### config.mk
export PLATFORM = asap7
export DESIGN_NAME = keypad_scanner
export DESIGN_NICKNAME = d
export VERILOG_FILES = /design/src/rtl/keypad_pkg.sv /design/src/rtl/keypad_decode.sv /design/src/rtl/keypad_scanner.sv
export SDC_FILE = /design/constraint.sdc
export NUM_CORES = 1
export LEC_CHECK = 0
export BUFFER_PORTS_ARGS = -buffer_cell BUFx2_ASAP7_75t_R
export CAP_MARGIN = 20
export CORE_ASPECT_RATIO = 0.75
export CORE_MARGIN = 1.5
export CORE_UTILIZATION = 25
export CORNER = TC
export CTS_BUF_LIST = BUFx4_ASAP7_75t_R BUFx8_ASAP7_75t_R
export CTS_CLUSTER_DIAMETER = 15
export DETAILED_ROUTE_END_ITERATION = 8
export GPL_ROUTABILITY_DRIVEN = 1
export REMOVE_ABC_BUFFERS = 1
export SLEW_MARGIN = 20
export SYNTH_ARGS = -nofsm -noshare
export SYNTH_HDL_FRONTEND = slang
export SYNTH_SLANG_ARGS = --single-unit
### constraint.sdc
# times in ps, capacitances in fF
create_clock -name clk -period 403 [get_ports clk]
set_input_delay 40.3 -clock clk [delete_from_list [all_inputs] [get_ports clk]]
set_output_delay 40.3 -clock clk [all_outputs]
set_load 2 [all_outputs]
### src/rtl/keypad_pkg.sv
// Shared keypad definitions: matrix geometry, scanner states and key codes.
// The RPN stack consumes the same key code constants.
package keypad_pkg;

    localparam int unsigned ROWS   = 4;
    localparam int unsigned COLS   = 4;
    localparam int unsigned ROW_W  = 2;
    localparam int unsigned COL_W  = 2;
    localparam int unsigned CODE_W = 5;

    localparam logic [1:0] SCAN         = 2'd0;
    localparam logic [1:0] DEBOUNCE     = 2'd1;
    localparam logic [1:0] EMIT         = 2'd2;
    localparam logic [1:0] WAIT_RELEASE = 2'd3;

    localparam logic [CODE_W-1:0] KEY_ADD   = 5'd16;
    localparam logic [CODE_W-1:0] KEY_SUB   = 5'd17;
    localparam logic [CODE_W-1:0] KEY_MUL   = 5'd18;
    localparam logic [CODE_W-1:0] KEY_DIV   = 5'd19;
    localparam logic [CODE_W-1:0] KEY_ENTER = 5'd20;
    localparam logic [CODE_W-1:0] KEY_CLEAR = 5'd21;

    // Index of the lowest closed (0) column; only meaningful when some bit is 0.
    function automatic logic [COL_W-1:0] lowest_zero(input logic [COLS-1:0] s);
        logic [COL_W-1:0] idx;
        idx = COL_W'(COLS - 1);
        for (int i = int'(COLS) - 1; i >= 0; i--) begin
            if (!s[i]) idx = COL_W'(i);
        end
        return idx;
    endfunction

endpackage

### src/rtl/keypad_decode.sv
// Combinational key map: (row, col) of the 4x4 matrix to a 5-bit key code.
module keypad_decode
    import keypad_pkg::*;
(
    input  logic [ROW_W-1:0]  row,
    input  logic [COL_W-1:0]  col,
    output logic [CODE_W-1:0] code
);

    always_comb begin
        code = '0;
        case ({row, col})
            4'h0: code = 5'd1;
            4'h1: code = 5'd2;
            4'h2: code = 5'd3;
            4'h3: code = KEY_ADD;
            4'h4: code = 5'd4;
            4'h5: code = 5'd5;
            4'h6: code = 5'd6;
            4'h7: code = KEY_SUB;
            4'h8: code = 5'd7;
            4'h9: code = 5'd8;
            4'hA: code = 5'd9;
            4'hB: code = KEY_MUL;
            4'hC: code = KEY_CLEAR;
            4'hD: code = 5'd0;
            4'hE: code = KEY_ENTER;
            4'hF: code = KEY_DIV;
            default: code = '0;
        endcase
    end

endmodule

### src/rtl/keypad_scanner.sv
// 4x4 keypad front end: one-cold row scan, 2-flop sense synchroniser,
// press/release debounce and a single-cycle intro strobe per accepted press.
module keypad_scanner
    import keypad_pkg::*;
#(
    parameter int unsigned SETTLE_CYCLES   = 4,
    parameter int unsigned DEBOUNCE_CYCLES = 8
) (
    input  logic              clk,
    input  logic              rst,
    input  logic [COLS-1:0]   sense_pins,
    output logic [ROWS-1:0]   drive_pins,
    output logic [CODE_W-1:0] value,
    output logic              intro
);

    localparam int unsigned CNT_MAX = (SETTLE_CYCLES > DEBOUNCE_CYCLES) ? SETTLE_CYCLES : DEBOUNCE_CYCLES;
    localparam int unsigned CNT_W   = $clog2(CNT_MAX + 1);
    localparam logic [CNT_W-1:0] SETTLE_LAST = CNT_W'(SETTLE_CYCLES - 1);
    localparam logic [CNT_W-1:0] DEB_LAST    = CNT_W'(DEBOUNCE_CYCLES - 1);

    logic [COLS-1:0]   sense_meta;
    logic [COLS-1:0]   sense_s;
    logic [1:0]        state,   state_d;
    logic [ROW_W-1:0]  row,     row_d;
    logic [COL_W-1:0]  col,     col_d;
    logic [CNT_W-1:0]  cnt,     cnt_d;
    logic [CODE_W-1:0] value_d;
    logic              intro_d;
    logic [ROWS-1:0]   drive_d;
    logic [CODE_W-1:0] code;

    keypad_decode u_decode (
        .row  (row),
        .col  (col),
        .code (code)
    );

    always_ff @(posedge clk or posedge rst) begin
        if (rst) begin
            sense_meta <= '1;
            sense_s    <= '1;
            state      <= SCAN;
            row        <= '0;
            col        <= '0;
            cnt        <= '0;
            drive_pins <= 4'b1110;
            value      <= '0;
            intro      <= 1'b0;
        end else begin
            sense_meta <= sense_pins;
            sense_s    <= sense_meta;
            state      <= state_d;
            row        <= row_d;
            col        <= col_d;
            cnt        <= cnt_d;
            drive_pins <= drive_d;
            value      <= value_d;
            intro      <= intro_d;
        end
    end

    // Row advance wraps naturally through the 2-bit row register.
    always_comb begin
        state_d = state;
        row_d   = row;
        col_d   = col;
        cnt_d   = cnt;
        value_d = value;
        intro_d = 1'b0;
        case (state)
            SCAN: begin
                if (cnt == SETTLE_LAST) begin
                    cnt_d = '0;
                    if (sense_s != '1) begin
                        col_d   = lowest_zero(sense_s);
                        state_d = DEBOUNCE;
                    end else begin
                        row_d = row + ROW_W'(1);
                    end
                end else begin
                    cnt_d = cnt + CNT_W'(1);
                end
            end
            DEBOUNCE: begin
                if (!sense_s[col]) begin
                    if (cnt == DEB_LAST) begin
                        cnt_d   = '0;
                        state_d = EMIT;
                    end else begin
                        cnt_d = cnt + CNT_W'(1);
                    end
                end else begin
                    cnt_d   = '0;
                    row_d   = row + ROW_W'(1);
                    state_d = SCAN;
                end
            end
            EMIT: begin
                value_d = code;
                intro_d = 1'b1;
                cnt_d   = '0;
                state_d = WAIT_RELEASE;
            end
            WAIT_RELEASE: begin
                // Any closed contact on the held row restarts the release count.
                if (sense_s == '1) begin
                    if (cnt == DEB_LAST) begin
                        cnt_d   = '0;
                        row_d   = row + ROW_W'(1);
                        state_d = SCAN;
                    end else begin
                        cnt_d = cnt + CNT_W'(1);
                    end
                end else begin
                    cnt_d = '0;
                end
            end
            default: begin
                cnt_d   = '0;
                state_d = SCAN;
            end
        endcase
        drive_d = ~(ROWS'(1) << row_d);
    end

endmodule
==> flow_summary.ini, run 1 <==
[outcome]
status = complete, no violations

[global_routing]
grt_overflow_total = 0
grtUsageTotal_pct = 2.686
grt_pass1_vias = 1122
grt_pass1_wl_um = 498
grt_max_degree = 23

[timing]
fmax_ghz = 3.471
setup_viol = 0
worst_pin_slew_ps = 218.9
drv_slew = 0
skew_ps = 3.257
period_share_pct = 71.50
hold_violations = 0
min_period_ps = 288.1
rsz0062_at_grt = false
final.setup.tns_ps = 0
relSlewSlack_pct = 31.60

[logic_synthesis]
synth_cell_types = 31
netlist.area_leader.share_pct = 53.97
synth_area_leader_cell = DFFASRHQNx1
avgSynthCellArea_um2 = 0.1525
yosysWarnings = 1
netlist_area_um2 = 19.67
ys_ff_latch = 28
yosys-top-cells-area = DFFASRHQNx1 (54%), INVx1 (5.6%), AO21x1 (4.0%), AND2x2 (3.6%), OA21x2 (3.1%)
ys_seq_area_share_pct = 53.97
syn_inst = 129

[cells_and_area]
nets = 187
drive_gt1_share_pct = 31.11
synthToLayoutAreaGrowth_pct = 23.80
final_cell_mix = DFFASRHQNx1 (28), TIEHIx1 (28), INVx1 (25)
fillers = 385
n_antenna_cell = 0
final_util_pct = 31.56

[die]
pin_count = 16
initial_core_util_pct = 25.49
core-area_um2 = 77.16
die_area_um2 = 141.4
rows = 28
die_w_um = 13.24
die_y_um = 10.68

[pwr]
p_per_area_mw_per_mm2 = 14660
vdd_drop_max_mv = 4.070
p_leak_nw = 14.58

[cts]
insertion_delay_ps = 55
clock_sink_count = 28
htree_levels = 1
cts_buffer_depth = 2
cts_buffers = 3
cts_tree = done
cts-root-buf = BUFx4
cts.clk_slew.worst_paths_ps = 29

[placed_design]
portBuffers = 15
hpwl_um = 223.8
routabilityCongestion = 0.5011

[drt]
first_pass_iters = 2
drc = 0
drt-initial-drc-count = 45
wl_um = 286
vias = 1211
detail-route-antenna-nets = 0
viasPerCell = 5.131
wl_per_cell_um = 1.212

[setup_path]
arrival_ps = 325
crit_type = reg -> reg
crit_required_ps = 439
cp-start-kind = register
critPathCaptureType = register
cp_max_fo = 7

[job]
drv_cap = 0

[min_path]
hold_class = in -> reg
==> area by class of cell <==
| type | instances | area [µm²] | area share [%] |
|---|---|---|---|
| multi-input cells | 70 | 7.480 | 30.72 |
| flip-flops and latches | 28 | 10.61 | 43.59 |
| repair buffers | 24 | 1.764 | 7.246 |
| clock buffers | 4 | 0.4811 | 1.976 |
| well taps | 56 | 1.633 | 6.707 |
| tie cells | 28 | 1.225 | 5.030 |
| inverters | 26 | 1.152 | 4.731 |
==> sequential cells by signal (all words and copies together) (netlist names) <==
| register | count |
|---|---|
| cnt | 4 |
| col | 2 |
| drive_pins | 4 |
| intro | 1 |
| row | 2 |
| sense_meta | 4 |
| sense_s | 4 |
| state | 2 |
| value | 5 |
==> repair_timing <==
item                                   CTS  global route
resized for setup                        0             0
endpoints found under the hold margin    4             0
hold buffers                             8             0
setup buffers                            0             0
==> cells in the mapped netlist <==
| master | n |
|---|---|
| NAND2x1 | 3 |
| AO22x1 | 1 |
| NAND3x1 | 2 |
| AND4x2 | 1 |
| AND2x2 | 8 |
| OAI21x1 | 2 |
| BUFx3 | 1 |
| XOR2x2 | 3 |
| BUFx6f | 1 |
| AND3x1 | 4 |
| AO21x1 | 9 |
| OR3x2 | 1 |
| NOR2x1 | 4 |
| INVx2 | 1 |
| AO221x2 | 1 |
| INVx1 | 25 |
| AOI211x1 | 1 |
| BUFx2 | 2 |
| DFFASRHQNx1 | 28 |
| NOR3x1 | 1 |
| OR3x1 | 7 |
| AO32x1 | 1 |
| OA211x2 | 4 |
| XNOR2x2 | 2 |
| TIEHIx1 | 1 |
| OA21x2 | 6 |
| XNOR2x1 | 1 |
| AOI21x1 | 3 |
| AND4x1 | 1 |
| OR4x1 | 3 |
| OR2x2 | 1 |
==> worst max-delay path, cell delays in order, from the launching register on <==
cell         delay [ps]
DFFASRHQNx1          84
INVx1                42
AOI211x1             26
AO221x2              49
OR3x2                47
NAND3x1              20
==> routing by layer <==
metal,vias to the layer above,track usage (%),routed length (µm)
M3,59,4.641,121
M5,0,0.5336,3
M2,656,6.566,129
M4,6,1.410,31
M6,0,0,0
M7,-,0,0
M1,490,-,-
==> cells by family (layout without fill, tap and decap cells) <==
family / count (synthesis) / in the layout / share of synthesized area (%)
other cells: 1 / 28 / 0.2224
buf+inv: 30 / 54 / 7.784
flops: 28 / 28 / 53.97
xor+xnor: 6 / 6 / 4.967
compound gates: 28 / 28 / 15.42
simple gates: 36 / 36 / 17.64
==> through the flow <==
stage | total power, W | area, µm² | hold slack, ps | std cells | setup slack, ps
floorplan | 0.0002848 | 20.47 | 29.92 | 152 | 132.1
global placement | 0.0003142 | 23.28 | 45.71 | 224 | 122.2
detailed placement | 0.0003148 | 23.28 | 45.79 | 224 | 115.4
CTS | 0.0003607 | 24.35 | 14.42 | 236 | 114.4
global route | 0.0003727 | 24.35 | 13.64 | 236 | 102.5
finish | 0.0003570 | 24.35 | 14.59 | 236 | 114.9
==> worst paths after layout <==
path                                               from                       to  slack (ps)  depth (start not counted)
worst max-delay path               state[0]$_DFFE_PP0P_  drive_pins[3]$_DFF_PP1_         115                          5
worst min register to register  sense_meta[3]$_DFF_PP1_     sense_s[3]$_DFF_PP1_          46                          1
max in group asynchronous                           rst     state[1]$_DFFE_PP0P_         274                          3
worst min-delay path                      sense_pins[2]  sense_meta[2]$_DFF_PP1_          15                          3
worst max register to register     state[0]$_DFFE_PP0P_  drive_pins[3]$_DFF_PP1_         115                          5
min in group asynchronous                           rst       col[1]$_DFFE_PP0P_          34                          2
==> where the power goes <==
part           leakage (nW)  internal, W   total, W  switching, W
sequential             4.83     0.000112   0.000143     0.0000309
combinational          9.15    0.0000906   0.000168     0.0000777
clock                 0.597    0.0000219  0.0000455     0.0000236
(Power assumes the default switching activity.)
==> run 2: changes to the inputs <==
Settings changed: ABC_AREA from default to 1.
Clock period 403 ps to 230 ps, I/O delays scaled along.
==> run 2 against run 1 <==
The run now ends with negative setup slack unresolved. First-iteration DRC count decreased by 36%. Sequential cell count unchanged. Clock power increased by 77%. Sequential power grew 63%. Die area increased by 9.4%. Critical path type unchanged. Non-clock buffer count rose by 38. Highest routed layer unchanged. Combinational power rose to 3.3 times the previous value.
==> flow_summary.ini, run 2 <==
[cts]
cts_tree = done
cts_buffers = 3
clock_sink_count = 28
cts.clk_slew.worst_paths_ps = 29
htree_levels = 1
insertion_delay_ps = 55
cts_buffer_depth = 2
cts-root-buf = BUFx4

[pwr]
p_leak_nw = 21.44
vdd_drop_max_mv = 10.45
p_per_area_mw_per_mm2 = 28500

[logic_synthesis]
avgSynthCellArea_um2 = 0.1519
netlist_area_um2 = 22.18
synth_comb_area_leader = simple AND/OR/NAND/NOR gates
synthAdderAreaFrac_pct = 0
synth_xor_area_share_pct = 3.616
ys.flop_type = DFFASRHQNx1
syn_inst = 146
yosysWarnings = 1
synth.most_common_cell = DFFASRHQNx1
async_flop_share_pct = 100.0
synth_common_cells = DFFASRHQNx1 (28), INVx1 (25), NOR2x1 (16), NAND2x1 (11), AOI21x1 (10)
netlist.area_leader.share_pct = 47.86
ys_seq_area_share_pct = 47.86
synth_area_leader_cell = DFFASRHQNx1
synth_cell_types = 27
synth_compound_area_share_pct = 15.32
yosys-top-cells-area = DFFASRHQNx1 (48%), NOR2x1 (6.3%), AOI21x1 (5.3%), INVx1 (4.9%), NAND2x1 (4.3%)
synth_simple_gate_area_share_pct = 24.65
ys_ff_latch = 28

[cells_and_area]
nets = 242
largest_register_ffs = 5
fillers = 387
n_antenna_cell = 0
final_util_pct = 35.89
synthToLayoutAreaGrowth_pct = 37.54
final_cell_mix = BUFx3 (32), DFFASRHQNx1 (28), TIEHIx1 (28), BUFx2 (28), INVx1 (23)
drive_gt1_share_pct = 42.98
layout_commonest_cell = BUFx3
top_register = value

[timing]
min_period_ps = 247.2
setup_viol = 12
drv_slew = 0
skew_ps = 3.581
relSlewSlack_pct = 67.10
hold_violations = 0
worst_pin_slew_ps = 105.3
rsz0062_at_grt = true
fmax_ghz = 4.045
period_share_pct = 107.5
worst_slack_ps = -17.20

[die]
core-area_um2 = 84.99
die_area_um2 = 154.8
pin_count = 16
initial_core_util_pct = 26.09
die_w_um = 13.88
rows = 29
die_y_um = 11.16

[drt]
drc = 0
detail-route-antenna-nets = 0
wl_per_cell_um = 1.181
viasPerCell = 4.754
vias = 1393
wl_um = 346
first_pass_iters = 2
drt-initial-drc-count = 29

[placed_design]
routabilityCongestion = 0.5232
dp_slack_ps = -22.61
portBuffers = 15
hpwl_um = 268

[setup_path]
reg2reg_depth = 8
critPathMaxStageDelay_ps = 75
crit_chain = BUFx3 -> AOI21x1 -> AOI21x1 -> NAND2x2 -> BUFx3 -> BUFx3 -> NOR2x1 -> OA31x2
critPathBufInv = 3
cp_max_fo = 3
crit_type = reg -> reg
cpMostUsedCell = BUFx3
crit_path_top_delay_cell = DFFASRHQNx1
path_depth = 8
critPathCaptureType = register
cp-start-kind = register
arrival_ps = 286
crit_required_ps = 269
cpLargestDelayFamily = flip-flops

[global_routing]
grt_max_degree = 29
use_m2_pct = 7.154
grt_use_m3_pct = 5.403
grt_pass1_vias = 1358
grt_pass1_wl_um = 602
top_usage_layer = M2
grt_overflow_total = 0
m4_usage_pct = 1.470
grtUsageTotal_pct = 2.925

[outcome]
violations = negative setup slack
status = finished, violations left

[min_path]
hold_class = in -> async

[job]
drv_cap = 0
[run 2: cell families after synthesis]
group	after synthesis
DFF	28
other	1
xor gates and xnor gates	5
and+or+nand+nor	49
buffers and inverters	33
AOI/OAI and AO/OA	30
[run 2: metal layers]
metal | vias to the layer above | wire (µm)
M1 | 595 | -
M2 | 756 | 164
M3 | 37 | 157
M4 | 5 | 21
M5 | 0 | 2
M6 | 0 | 0
M7 | - | 0
[run 2: worst paths after layout]
kind	to	start	slack [ps]
setup / recovery	state[0]$_DFFE_PP0P_	col[0]$_DFFE_PP0P_	-17
hold / removal	cnt[2]$_DFF_PP0_	rst	13
setup reg to reg	state[0]$_DFFE_PP0P_	col[0]$_DFFE_PP0P_	-17
hold reg to reg	sense_s[3]$_DFF_PP1_	sense_meta[3]$_DFF_PP1_	46
max in group asynchronous	drive_pins[2]$_DFF_PP1_	rst	154
min in group clk	sense_meta[3]$_DFF_PP1_	sense_pins[3]	15
[run 2: stage by stage]
step           hold WS [ps]  cell area [µm²]  setup TNS (ps)   power, W  std cells
2_1_floorplan         12.62            22.92          -281.4  0.0006197        169
3_3_place_gp          28.46            27.92          -102.0  0.0007394        266
3_5_place_dp          28.50            27.92          -129.3  0.0007413        266
4_1_cts               13.34            29.87          -169.0  0.0008511        287
5_1_grt               13.00            30.50          -268.8  0.0009062        293
6_report              12.83            30.50          -169.1  0.0008694        293
[run 2: what timing repair did]
action                     4_1_cts  5_1_grt
hold endpoints to repair        10        0
pin swaps                        9       13
setup buffers                    4        6
setup endpoints to repair       11       13
resized for setup                3        4
hold buffers                    13        0
[run 2: worst register-to-register path, delay by kind of cell (launching register included)]
| family | cells | stage delay [ps] |
|---|---|---|
| buffers and inverters | 3 | 68 |
| and+or+nand+nor | 2 | 31 |
| DFF | 1 | 75 |
| AOI/OAI and AO/OA | 3 | 59 |
[run 2: cell type report]
cell class | count | area, µm² | share of cell area [%]
clock buffer | 4 | 0.4811 | 1.577
inverter | 29 | 1.458 | 4.780
multi-input combinational | 84 | 9.900 | 32.46
sequential | 28 | 10.61 | 34.80
tap | 58 | 1.691 | 5.545
tie | 28 | 1.225 | 4.015
timing repair buffer | 62 | 5.132 | 16.83
[run 2: report_power, final]
| group | internal [W] | total, W | switching (W) |
|---|---|---|---|
| Sequential | 0.000194 | 0.000233 | 0.0000386 |
| Combinational | 0.000269 | 0.000556 | 0.000287 |
| Clock | 0.0000384 | 0.0000805 | 0.0000422 |
